--- src/rtl/relay_coil_driver.sv ---
// relay_coil_driver
//   Drives a relay coil from an active-low energise request. Each activation
//   starts with a full-strength pull-in pulse, then drops to a reduced-duty
//   PWM hold. After any release or fault clear, the coil is held off for a
//   minimum lockout time. A latched fault trips if the coil stays energised
//   too long. Activations are counted, and the count saturates.
//
// Ports
//   clk          system clock
//   reset        asynchronous active-low reset
//   relay_req_n  energise request, active-low (same clock domain)
//   fault_clr    fault clear, honoured only while the request is released
//   coil_drv     coil driver gate (1 = current flows)
//   relay_on     high while in PULLIN or HOLD
//   fault        latched over-time fault
//   act_count    activation counter, saturating at 16'hFFFF
//
// state   | meaning
// --------+------------------------------------------------------------
// IDLE    | coil off, waiting for a request
// PULLIN  | full drive for PULLIN_COUNT cycles
// HOLD    | PWM drive, HOLD_DUTY of every 16 cycles, until release/timeout
// LOCKOUT | coil off for MIN_OFF_COUNT cycles, requests ignored
// FAULT   | coil off, fault latched until cleared with request released

module relay_coil_driver #(
    parameter int unsigned CLK_FREQ   = 50_000_000,
    parameter int unsigned PULLIN_MS  = 50,
    parameter int unsigned HOLD_DUTY  = 6,
    parameter int unsigned MIN_OFF_MS = 500,
    parameter int unsigned MAX_ON_SEC = 60
) (
    input  logic        clk,
    input  logic        reset,
    input  logic        relay_req_n,
    input  logic        fault_clr,
    output logic        coil_drv,
    output logic        relay_on,
    output logic        fault,
    output logic [15:0] act_count
);

    localparam logic [31:0] PULLIN_COUNT  = 32'((CLK_FREQ / 1000) * PULLIN_MS);
    localparam logic [31:0] MIN_OFF_COUNT = 32'((CLK_FREQ / 1000) * MIN_OFF_MS);
    localparam logic [31:0] MAX_ON_COUNT  = 32'(CLK_FREQ * MAX_ON_SEC);
    // One bit wider than pwm_cnt so that a duty of 16 means continuous drive.
    localparam logic [4:0]  DUTY          = 5'(HOLD_DUTY);

    typedef enum logic [2:0] {
        S_IDLE,
        S_PULLIN,
        S_HOLD,
        S_LOCKOUT,
        S_FAULT
    } state_t;

    state_t      state_q;
    logic [31:0] on_timer_q;
    logic [31:0] off_timer_q;
    logic [3:0]  pwm_cnt_q;
    logic        coil_drv_q;
    logic        relay_on_q;
    logic        fault_q;
    logic [15:0] act_count_q;

    logic [3:0]  pwm_cnt_d;

    assign pwm_cnt_d = pwm_cnt_q + 4'd1;

    always_ff @(posedge clk or negedge reset) begin
        if (!reset) begin
            state_q     <= S_IDLE;
            on_timer_q  <= '0;
            off_timer_q <= '0;
            pwm_cnt_q   <= '0;
            coil_drv_q  <= 1'b0;
            relay_on_q  <= 1'b0;
            fault_q     <= 1'b0;
            act_count_q <= '0;
        end else begin
            case (state_q)
                S_IDLE: begin
                    if (!relay_req_n) begin
                        state_q    <= S_PULLIN;
                        on_timer_q <= '0;
                        coil_drv_q <= 1'b1;
                        relay_on_q <= 1'b1;
                        if (act_count_q != 16'hFFFF) begin
                            act_count_q <= act_count_q + 16'd1;
                        end
                    end
                end

                S_PULLIN: begin
                    if (relay_req_n) begin
                        state_q     <= S_LOCKOUT;
                        off_timer_q <= '0;
                        coil_drv_q  <= 1'b0;
                        relay_on_q  <= 1'b0;
                    end else begin
                        // on_timer keeps running into HOLD so the over-time
                        // limit covers the total energised time.
                        on_timer_q <= on_timer_q + 32'd1;
                        if (on_timer_q == PULLIN_COUNT - 32'd1) begin
                            state_q    <= S_HOLD;
                            pwm_cnt_q  <= '0;
                            coil_drv_q <= (DUTY != 5'd0);
                        end
                    end
                end

                S_HOLD: begin
                    // A release in the same cycle as the timeout takes
                    // priority, so no fault is raised.
                    if (relay_req_n) begin
                        state_q     <= S_LOCKOUT;
                        off_timer_q <= '0;
                        coil_drv_q  <= 1'b0;
                        relay_on_q  <= 1'b0;
                    end else if (on_timer_q == MAX_ON_COUNT - 32'd1) begin
                        state_q    <= S_FAULT;
                        coil_drv_q <= 1'b0;
                        relay_on_q <= 1'b0;
                        fault_q    <= 1'b1;
                    end else begin
                        on_timer_q <= on_timer_q + 32'd1;
                        pwm_cnt_q  <= pwm_cnt_d;
                        coil_drv_q <= ({1'b0, pwm_cnt_d} < DUTY);
                    end
                end

                S_LOCKOUT: begin
                    if (off_timer_q == MIN_OFF_COUNT - 32'd1) begin
                        state_q <= S_IDLE;
                    end else begin
                        off_timer_q <= off_timer_q + 32'd1;
                    end
                end

                S_FAULT: begin
                    if (fault_clr && relay_req_n) begin
                        state_q     <= S_LOCKOUT;
                        off_timer_q <= '0;
                        fault_q     <= 1'b0;
                    end
                end

                default: begin
                    state_q    <= S_IDLE;
                    coil_drv_q <= 1'b0;
                    relay_on_q <= 1'b0;
                    fault_q    <= 1'b0;
                end
            endcase
        end
    end

    assign coil_drv  = coil_drv_q;
    assign relay_on  = relay_on_q;
    assign fault     = fault_q;
    assign act_count = act_count_q;

endmodule

--- config.mk ---
export PLATFORM = asap7
export DESIGN_NAME = relay_coil_driver
export DESIGN_NICKNAME = d
export VERILOG_FILES = /design/src/rtl/relay_coil_driver.sv
export SDC_FILE = /design/constraint.sdc
export NUM_CORES = 1
export LEC_CHECK = 0
export BUFFER_PORTS_ARGS = -buffer_cell BUFx4_ASAP7_75t_R
export CORE_AREA = 1 1 14.8 15
export CORNER = TC
export CTS_CLUSTER_SIZE = 10
export DETAILED_ROUTE_END_ITERATION = 12
export DIE_AREA = 0 0 15.8 16
export PLACE_DENSITY_LB_ADDON = 0.3
export SLEW_MARGIN = 0
export SYNTH_ARGS = -nofsm -noshare
export SYNTH_HDL_FRONTEND = slang
export SYNTH_SLANG_ARGS = --single-unit
--- constraint.sdc ---
# times in ps, capacitances in fF
create_clock -name clk -period 380 [get_ports clk]
set_clock_uncertainty 20 [all_clocks]
set_input_delay 19 -clock clk [delete_from_list [all_inputs] [get_ports clk]]
set_output_delay 19 -clock clk [all_outputs]
set_load 2 [all_outputs]
==> impl_metrics.csv, run 1 <==
group,metric,value,unit
status,status,"completed",
setup_path,reg2reg_depth,7,
detailed_routing,drt-initial-drc-count,109,
floorplan,dieArea,253,um2
setup_path,crit_path_end,"on_timer_q[26]",
floorplan,die_y,16,um
timing,slew_viol_final,0,
setup_path,critPathSlowestCell,"DFFASRHQNx1",
setup_path,path_depth,7,
pwr,power_leakage,0.0723,uW
setup_path,critical_path.cell_chain,"OR5x1, OR3x1, OR4x1, OR2x2, OR5x1, XOR2x2, AND2x2",
detailed_routing,ant_nets,0,
timing,final.min_clock_period,372,ps
global_routing,grt_max_degree,50,
clocking,cts_buffer_depth,2,
floorplan,core_area,190,um2
timing,whs,3.71,ps
pwr,ir_worst_vdd,0.00282,V
floorplan,dieWidth,15.8,um
final_layout,final_nets,699,
final_layout,diodes,0,
yosys,syn_inst,512,
setup_path,critPathKind,"reg -> reg",
setup_path,r2r-end,"on_timer_q[26]",
global_routing,grt_first_pass_wirelength,2380,um
clocking,cts-htree-levels,3,
timing,max_freq,2690,MHz
pwr,power_frac_seq,30.1,%
final_layout,seqCellArea,34.1,um2
timing,tightest_slew,224,ps
yosys,yosysTopAreaCellShare,45.8,%
yosys,synth_seq_area_share,45.8,%
detailed_routing,first_pass_iters,3,
yosys,avgSynthCellArea,0.145,um2
setup_path,end_kind,"flop",
floorplan,io_pins,23,
setup_path,crit_path_start,"on_timer_q[0]",
setup_path,cp-start-kind,"flop",
timing,setup_viol,0,
setup_path,arrival,402,ps
clocking,numCtsBuffers,9,
pwr,p_per_area,10100,nW/um2
detailed_routing,postRouteWirelength,1420,um
timing,hold_viol_final,0,
clocking,cts_root_buf,"BUFx4",
setup_path,crit_required,409,ps
pwr,p_int,539,uW
detailed_routing,drc_errors,0,
detailed_routing,via_per_inst,6.74,
setup_path,cp_top_family,"simple AND/OR/NAND/NOR gates",
yosys,ys.warnings.count,1,
detailed_routing,wl_per_cell,1.77,um
detailed_routing,vias,5408,
yosys,ys_top_cells_by_area,"DFFASRHQNx1 46%, OR3x1 5.6%, OAI21x1 5.3%, OR4x1 4.7%, AND2x2 3.3%",
floorplan,start_util,39.3,%
global_routing,grt_use_total,7.07,%
placement,port_buffers,22,
timing,fin_setup_tns,0,ps
setup_path,r2r_start,"on_timer_q[0]",
pwr,switchingPower,378,uW
setup_path,critPathMaxFanout,3,
placement,gp_congestion,0.548,
pwr,comb_power_share,49.7,%
yosys,ys_types,32,
final_layout,utilization,48.1,%
pwr,power.share.switching,41.2,%
clocking,clk_latency,66,ps
yosys,synthArstFlopShare,100,%
setup_path,cpPeakStageDelay,70,ps
final_layout,drive_above_1_share,32.3,%
yosys,ys.flop_type,"DFFASRHQNx1",
worst_hold_path,hold_class,"in -> async",
pwr,power_frac_clock,20.2,%
timing,fin_crit_sh,98.0,%
yosys,yosys-top-cells-count,"90 x DFFASRHQNx1, 48 x OR3x1, 47 x INVx1",
clocking,clk_pin_slew,26,ps
final_layout,area_growth,22.4,%
yosys,synth_area_leader_cell,"DFFASRHQNx1",
setup_path,critPathMostFrequentCell,"OR5x1",
final_layout,multiInputGateArea,36.8,um2
clocking,cts.sinks,90,
clocking,cts_tree,"built",
yosys,yosysMostFrequentCell,"DFFASRHQNx1",
yosys,syn_area,74.5,um2
flow_run,drv_cap,0,
floorplan,rows,51,
placement,place_hpwl,1010,um
timing,relSlewSlack,29.9,%
yosys,synth-seq-cells,90,
setup_path,r2r_slack,8,ps
pwr,report.power.total,917,uW
global_routing,grt_pass1_vias,5019,
final_layout,nFillCells,944,
setup_path,crit_buf_inv,0,
timing,rsz0062_at_grt,"no",
global_routing,grt_overflow_total,0,
-- power groups by stage --
stage	combinational [uW]	sequential (uW)	clock, uW
floorplan	348	287	0
global placement	437	285	0
detailed placement	441	286	0
CTS	444	280	188
global route	478	278	196
finish	456	276	185
-- per-layer routing --
metal  track usage, %  wire, um  vias to the layer above
M6                  0         0                        0
M4               1.79       101                       20
M1                  -         -                     2072
M5               1.83        23                        0
M3               13.8       718                      230
M7                  0         0                        -
M2               17.2       575                     3086
-- registers in the layout (all words and copies together), names as in the netlist --
signal,flops
pwm_cnt_q,4
fault,1
act_count,16
coil_drv,1
relay_on,1
off_timer_q,32
state_q,3
on_timer_q,32
-- area by class of cell --
type	count	share of cell area, %
clock inverters	2	0.192
repair buffers	103	10.2
inverters	47	2.26
well taps	102	3.26
clock buffers	14	1.95
flip-flops and latches	90	37.4
tie cells	90	4.32
multi-input cells	354	40.4
-- placed cells by master (no fill, tap or decap) --
cell,Yosys,layout
AND2x2,28,28
AND3x1,22,22
AND3x2,1,1
AND4x1,10,10
AND5x1,7,7
AO211x2,1,1
AO21x1,24,23
AO21x2,0,1
AO32x1,1,1
AOI211x1,3,3
AOI21x1,11,11
BUFx10,0,3
BUFx2,17,12
BUFx3,1,68
BUFx4,0,31
BUFx6f,1,2
BUFx8,0,1
DFFASRHQNx1,90,90
INVx1,47,47
INVx3,0,1
INVx5,0,1
MAJx2,1,1
NAND2x1,25,25
NAND3x1,1,1
NOR2x1,18,17
NOR2x2,0,1
NOR3x1,2,2
OA211x2,6,6
OA21x2,18,18
OA222x2,1,1
OAI21x1,34,34
OR2x2,21,20
OR2x6,0,1
OR3x1,48,48
OR4x1,34,34
OR5x1,9,9
TIEHIx1,1,90
XNOR2x2,15,15
XOR2x2,13,13
-- what timing repair did --
item | in CTS | in global routing
hold buffers | 11 | 0
setup endpoints to repair | 0 | 9
resized for setup | 0 | 2
setup buffers | 0 | 4
endpoints found under the hold margin | 94 | 0
-- worst reg2reg max path: cells and delay by family (launching register included) --
kind,cells,stage delay (ps)
XOR/XNOR,1,35
flip-flops,1,70
AND/OR/NAND/NOR,6,232
-- how the worst min path moves through the flow --
stage                 startpoint            end  slack (ps)  depth (start not counted)
finish                     reset  on_timer_q[4]           4                          6
global route               reset  on_timer_q[4]           1                          6
CTS                        reset  on_timer_q[4]           3                          6
detailed placement  pwm_cnt_q[1]   pwm_cnt_q[1]          46                          1
global placement    pwm_cnt_q[1]   pwm_cnt_q[1]          44                          1
floorplan                  reset   act_count[0]         -22                          0
-- metrics by stage --
stage / std cells / setup slack (ps) / cell area (um2)
floorplan: 601 / -32.6 / 78.5
global placement: 771 / 5.97 / 87.9
detailed placement: 771 / 0.673 / 87.9
CTS: 798 / 0.667 / 90.6
global route: 802 / 0.0906 / 91.2
finish: 802 / 7.65 / 91.2
-- kinds of logic (layout without fill, tap and decap cells) --
family | count (synthesis) | in the layout | synth area share (%)
flip-flops | 90 | 90 | 45.8
AO/OA/AOI/OAI | 99 | 99 | 14.7
buffers and inverters | 67 | 166 | 4.89
XOR/XNOR | 28 | 28 | 6.03
adder cells (fa/ha/maj) | 1 | 1 | 0.176
other | 1 | 90 | 0.0587
AND/OR/NAND/NOR | 226 | 226 | 28.3
Note: power is estimated with default switching activity, not from simulation.
==> run 2, diff against run 1 <==
PLACE_DENSITY = 0.65   (was default)
PLACE_DENSITY_LB_ADDON = default   (was 0.3)
==> run 2 against run 1 <==
Combinational power shrank 2%. Utilization shrank 0.12 points. Fmax is essentially flat. Routed wire length shrank 3.5%. Worst hold slack gained 1.9 ps. Global-route usage shrank 0.19 points. First-iteration DRC count is the same. Die area is the same. Final cell count shrank 0.25%. Sequential share of layout area grew 0.096 points. Critical path type unchanged. Largest cell class unchanged.
==> impl_metrics.csv, run 2 (same netlist as run 1, synthesis figures left out) <==
group,metric,value,unit
timing,final.min_clock_period,372,ps
global_routing,grt_pass1_vias,5083,
setup_path,arrival,401,ps
setup_path,crit_buf_inv,1,
pwr,power_leakage,0.0723,uW
global_routing,grt_max_degree,66,
setup_path,crit_required,409,ps
final_layout,final_cell_mix,"90 x DFFASRHQNx1, 90 x TIEHIx1, 68 x BUFx3, 48 x OR3x1, 47 x INVx1",
setup_path,crit_path_start,"off_timer_q[1]",
floorplan,start_util,39.3,%
setup_path,end_kind,"flop",
timing,fin_crit_sh,98.0,%
detailed_routing,wl_per_cell,1.71,um
clocking,cts_tree,"built",
global_routing,grt_overflow_total,0,
final_layout,area_growth,22.1,%
floorplan,dieWidth,15.8,um
setup_path,critPathMostFrequentCell,"OR3x1",
clocking,cts-htree-levels,3,
detailed_routing,ant_nets,0,
clocking,numCtsBuffers,9,
pwr,p_per_area,9870,nW/um2
detailed_routing,m3RoutedLength,700,um
detailed_routing,m2_length,535,um
setup_path,critical_path.cell_chain,"OR3x1, OR3x1, OR5x1, BUFx6f, OR3x1, OR5x1, XOR2x2, AND2x2",
pwr,report.power.total,898,uW
detailed_routing,postRouteWirelength,1370,um
floorplan,core_area,190,um2
final_layout,utilization,48.0,%
timing,hold_viol_final,0,
flow_run,drv_cap,0,
final_layout,diodes,0,
final_layout,final_nets,697,
clocking,cts_buffer_depth,2,
detailed_routing,drt-initial-drc-count,109,
floorplan,dieArea,253,um2
clocking,clk_pin_slew,28,ps
clocking,cts.sinks,90,
floorplan,rows,51,
detailed_routing,via_per_inst,6.71,
clocking,clk_latency,66,ps
timing,tightest_slew,128,ps
timing,setup_viol,0,
worst_hold_path,hold_class,"in -> reg",
setup_path,cp-start-kind,"flop",
timing,rsz0062_at_grt,"yes",
setup_path,critPathSlowestCell,"DFFASRHQNx1",
floorplan,io_pins,23,
detailed_routing,drc_errors,0,
setup_path,r2r_start,"off_timer_q[1]",
timing,max_freq,2690,MHz
detailed_routing,vias,5366,
status,status,"completed",
global_routing,grt_first_pass_wirelength,2330,um
placement,gp_congestion,0.586,
final_layout,drive_above_1_share,31.9,%
setup_path,critPathMaxFanout,6,
floorplan,die_y,16,um
timing,relSlewSlack,60.1,%
clocking,cts_root_buf,"BUFx4",
worst_hold_path,worstHoldStart,"relay_req_n",
setup_path,cp_top_family,"simple AND/OR/NAND/NOR gates",
pwr,ir_worst_vdd,0.00331,V
setup_path,cpPeakStageDelay,65,ps
detailed_routing,first_pass_iters,4,
global_routing,grt_use_total,6.87,%
setup_path,critPathKind,"reg -> reg",
timing,slew_viol_final,0,
placement,place_hpwl,1000,um
detailed_routing,wl_m4,114,um
placement,port_buffers,22,
==> run 2: cell types whose count changed in the layout (fill, tap and decap cells not counted) <==
cell and delta:
BUFx2 -4, BUFx10 -2, BUFx8 +2, AO21x1 +1
AO21x2 -1, INVx5 +1, INVx6 +1, OR2x2 +1
OR2x6 -1
==> run 2: timing repair <==
| action | in CTS | in global routing |
|---|---|---|
| endpoints found under the setup margin | 1 | 3 |
| pin swaps | 1 | 8 |
| hold buffers | 9 | 0 |
| hold endpoints to repair | 94 | 0 |
| setup buffers | 1 | 2 |
==> run 2: worst paths after layout <==
| check | slack, ps | to | cells after the start |
|---|---|---|---|
| max | 8 | off_timer_q[21] | 8 |
| min | 6 | state_q[1] | 4 |
| max reg2reg | 8 | off_timer_q[21] | 8 |
| min reg2reg | 46 | pwm_cnt_q[1] | 1 |
| max in group asynchronous | 290 | act_count[12] | 5 |
| min in group asynchronous | 8 | off_timer_q[13] | 5 |
==> run 2: final cells by class <==
type	count	area, um2
Inverter	47	2.06
Sequential cell	90	34.1
Multi-Input combinational cell	354	36.7
Fill cell	974	98.7
Tap cell	102	2.97
Tie cell	90	3.94
Clock inverter	4	0.394
Timing Repair Buffer	101	9.24
Clock buffer	12	1.47
==> run 2: tightest hold or removal path: stages <==
cell and delay, ps:
BUFx2 15, BUFx4 32, AO21x1 24, AO211x2 18
==> run 2: metrics by stage <==
stage / area (um2) / setup TNS [ps] / hold WS [ps] / setup WS [ps] / cells
after floorplan: 78.5 / -276 / -22.2 / -32.6 / 601
after global placement: 88.0 / 0 / 45.3 / 8.67 / 772
after detailed placement: 88.0 / 0 / 46.5 / 4.38 / 772
after CTS: 90.7 / 0 / 3.11 / 3.31 / 798
after global routing: 90.9 / -4.16 / 3.38 / -4.16 / 800
final: 90.9 / 0 / 5.66 / 7.65 / 800
==> run 2: report_power, final <==
part,internal (uW),switching [uW]
Sequential,243,33.5
Combinational,199,246
Clock,77.6,99.4
==> run 2: layer usage <==
metal | global-route usage, % | up-vias | share of wire, %
M2 | 16.0 | 3025 | 39
M4 | 2.14 | 19 | 8.3
M3 | 14.0 | 254 | 51
M6 | 0 | 0 | 0
M1 | - | 2068 | -
M5 | 1.35 | 0 | 1.3
M7 | 0 | - | 0
==> run 3, diff against run 2 <==
CORE_AREA = 1 1 14.2 15.7   (was 1 1 14.8 15)
CTS_BUF_LIST = BUFx8_ASAP7_75t_R   (was default)
DIE_AREA = 0 0 15.2 16.7   (was 0 0 15.8 16)
clock period = 330 ps   (was 380 ps; I/O delays follow)
==> run 3 against run 2 <==
The run now ends with hold timing, setup timing unresolved. Count of clock-buffer cells in the layout fell by 2. Critical path depth unchanged. Final cell count rose by 11%. Global-route usage up 0.55 points. Register-to-register slack got worse by 44 ps. Utilization up 4.3 points. Non-clock buffer count is 81 higher. Final area rose by 9.9%. Routed wire length grew 9.3%. Worst hold slack lost 32 ps. First-iteration DRC count decreased by 24%. Via count up 6.5%. Largest cell class unchanged.
==> impl_metrics.csv, run 3 (same netlist as run 1, synthesis figures left out) <==
group,metric,value,unit
global_routing,grt_overflow_total,0,
global_routing,grt_first_pass_wirelength,2500,um
setup_path,cp_top_family,"simple AND/OR/NAND/NOR gates",
detailed_routing,via_per_inst,6.45,
detailed_routing,wl_per_cell,1.69,um
detailed_routing,drt-initial-drc-count,83,
setup_path,end_kind,"flop",
timing,fin_setup_tns,-775,ps
setup_path,cp-start-kind,"flop",
setup_path,arrival,383,ps
final_layout,final_common_cell,"BUFx3",
setup_path,r2r_start,"off_timer_q[2]",
flow_run,drv_cap,0,
timing,final.min_clock_period,367,ps
clocking,cts_buffer_depth,2,
pwr,p_per_area,11600,nW/um2
floorplan,die_y,16.7,um
final_layout,final_cell_mix,"146 x BUFx3, 90 x DFFASRHQNx1, 90 x TIEHIx1, 48 x INVx1, 47 x OR3x1",
floorplan,dieArea,254,um2
timing,whs,-25.9,ps
pwr,power_leakage,0.0896,uW
setup_path,critPathKind,"reg -> reg",
detailed_routing,postRouteWirelength,1500,um
setup_path,reg2reg_depth,8,
detailed_routing,drc_errors,0,
clocking,cts.sinks,90,
pwr,ir_worst_vdd,0.00373,V
timing,rsz0062_at_grt,"yes",
setup_path,critPathMaxFanout,4,
worst_hold_path,hold_class,"in -> async",
final_layout,area_growth,34.2,%
final_layout,final_nets,778,
timing,fin_crit_sh,111,%
setup_path,critical_path.cell_chain,"OR3x1, OR3x1, OR5x1, BUFx3, OR2x2, OR3x2, XOR2x2, AND2x2",
setup_path,crit_path_end,"off_timer_q[13]",
setup_path,cpPeakStageDelay,62,ps
detailed_routing,first_pass_iters,2,
timing,fin_ws,-36.6,ps
final_layout,drive_above_1_share,40.4,%
detailed_routing,ant_nets,0,
timing,slew_viol_final,0,
timing,setup_viol,53,
clocking,numCtsBuffers,9,
setup_path,critPathMostFrequentCell,"OR3x1",
placement,post-place-ws,-59.6,ps
floorplan,core_area,191,um2
clocking,cts_root_buf,"BUFx8",
final_layout,diodes,0,
placement,gp_congestion,0.546,
clocking,clk_pin_slew,17,ps
global_routing,grt_max_degree,91,
setup_path,critPathSlowestCell,"DFFASRHQNx1",
final_layout,utilization,52.2,%
timing,tightest_slew,304,ps
clocking,cts_tree,"built",
floorplan,start_util,38.9,%
global_routing,grt_pass1_vias,5421,
clocking,clk_latency,55,ps
timing,hold_viol_final,19,
setup_path,path_depth,8,
floorplan,rows,54,
pwr,report.power.total,1160,uW
placement,place_hpwl,1100,um
timing,relSlewSlack,4.91,%
placement,port_buffers,22,
setup_path,r2r_slack,-37,ps
status,violations,"hold timing, setup timing",
setup_path,crit_path_start,"off_timer_q[2]",
floorplan,dieWidth,15.2,um
global_routing,grt_use_total,7.42,%
clocking,cts-htree-levels,3,
timing,max_freq,2730,MHz
status,status,"finished with violations",
floorplan,io_pins,23,
detailed_routing,vias,5716,
setup_path,crit_required,347,ps
setup_path,crit_buf_inv,1,
setup_path,r2r-end,"off_timer_q[13]",
==> run 3: metrics by stage <==
stage / area (um2) / cells
after floorplan: 78.9 / 601
after global placement: 93.9 / 839
after detailed placement: 93.9 / 839
after CTS: 98.3 / 875
after global routing: 99.9 / 886
final: 99.9 / 886
==> run 3: how the worst min path moves through the flow <==
stage,endpoint,slack [ps],from,cells after the start
after global placement,pwm_cnt_q[1],45,pwm_cnt_q[1],1
final,off_timer_q[23],-26,reset,2
after floorplan,act_count[0],-25,reset,0
after CTS,off_timer_q[23],0.9,reset,2
after detailed placement,pwm_cnt_q[1],46,pwm_cnt_q[1],1
after global routing,off_timer_q[25],0.7,reset,2
==> run 3: layout make-up <==
class | instances | area [um2]
inverters | 47 | 2.07
fillers | 988 | 91.4
flip-flops and latches | 90 | 34.1
multi-input cells | 354 | 37.9
clock inverters | 5 | 0.277
repair buffers | 182 | 16.8
clock buffers | 10 | 1.75
well taps | 108 | 3.15
tie cells | 90 | 3.94
==> run 3: per-layer routing <==
metal | vias up | GRT usage (%) | routed length, um
M3 | 209 | 16.2 | 820
M2 | 3255 | 16.5 | 573
M5 | 0 | 2.07 | 26
M7 | - | 0 | 0
M4 | 24 | 1.33 | 75
M6 | 0 | 0 | 0
M1 | 2228 | - | -
==> run 3: what timing repair did <==
item,in CTS,in global routing
hold buffers,4,0
setup endpoints to repair,75,72
pin swaps,43,30
gates resized for setup,11,9
setup buffers,17,12
hold endpoints to repair,92,0
==> run 3: where the power goes <==
| part | internal (uW) | switching, uW |
|---|---|---|
| registers | 281 | 32.2 |
| clock network | 107 | 110 |
| logic | 311 | 317 |
==> run 3: worst register-to-register path, stage delays in order, from the launching register on <==
cell and delay [ps]:
DFFASRHQNx1 62, OR3x1 36, OR3x1 34, OR5x1 51, BUFx3 26, OR2x2 24, OR3x2 40, XOR2x2 36
AND2x2 19
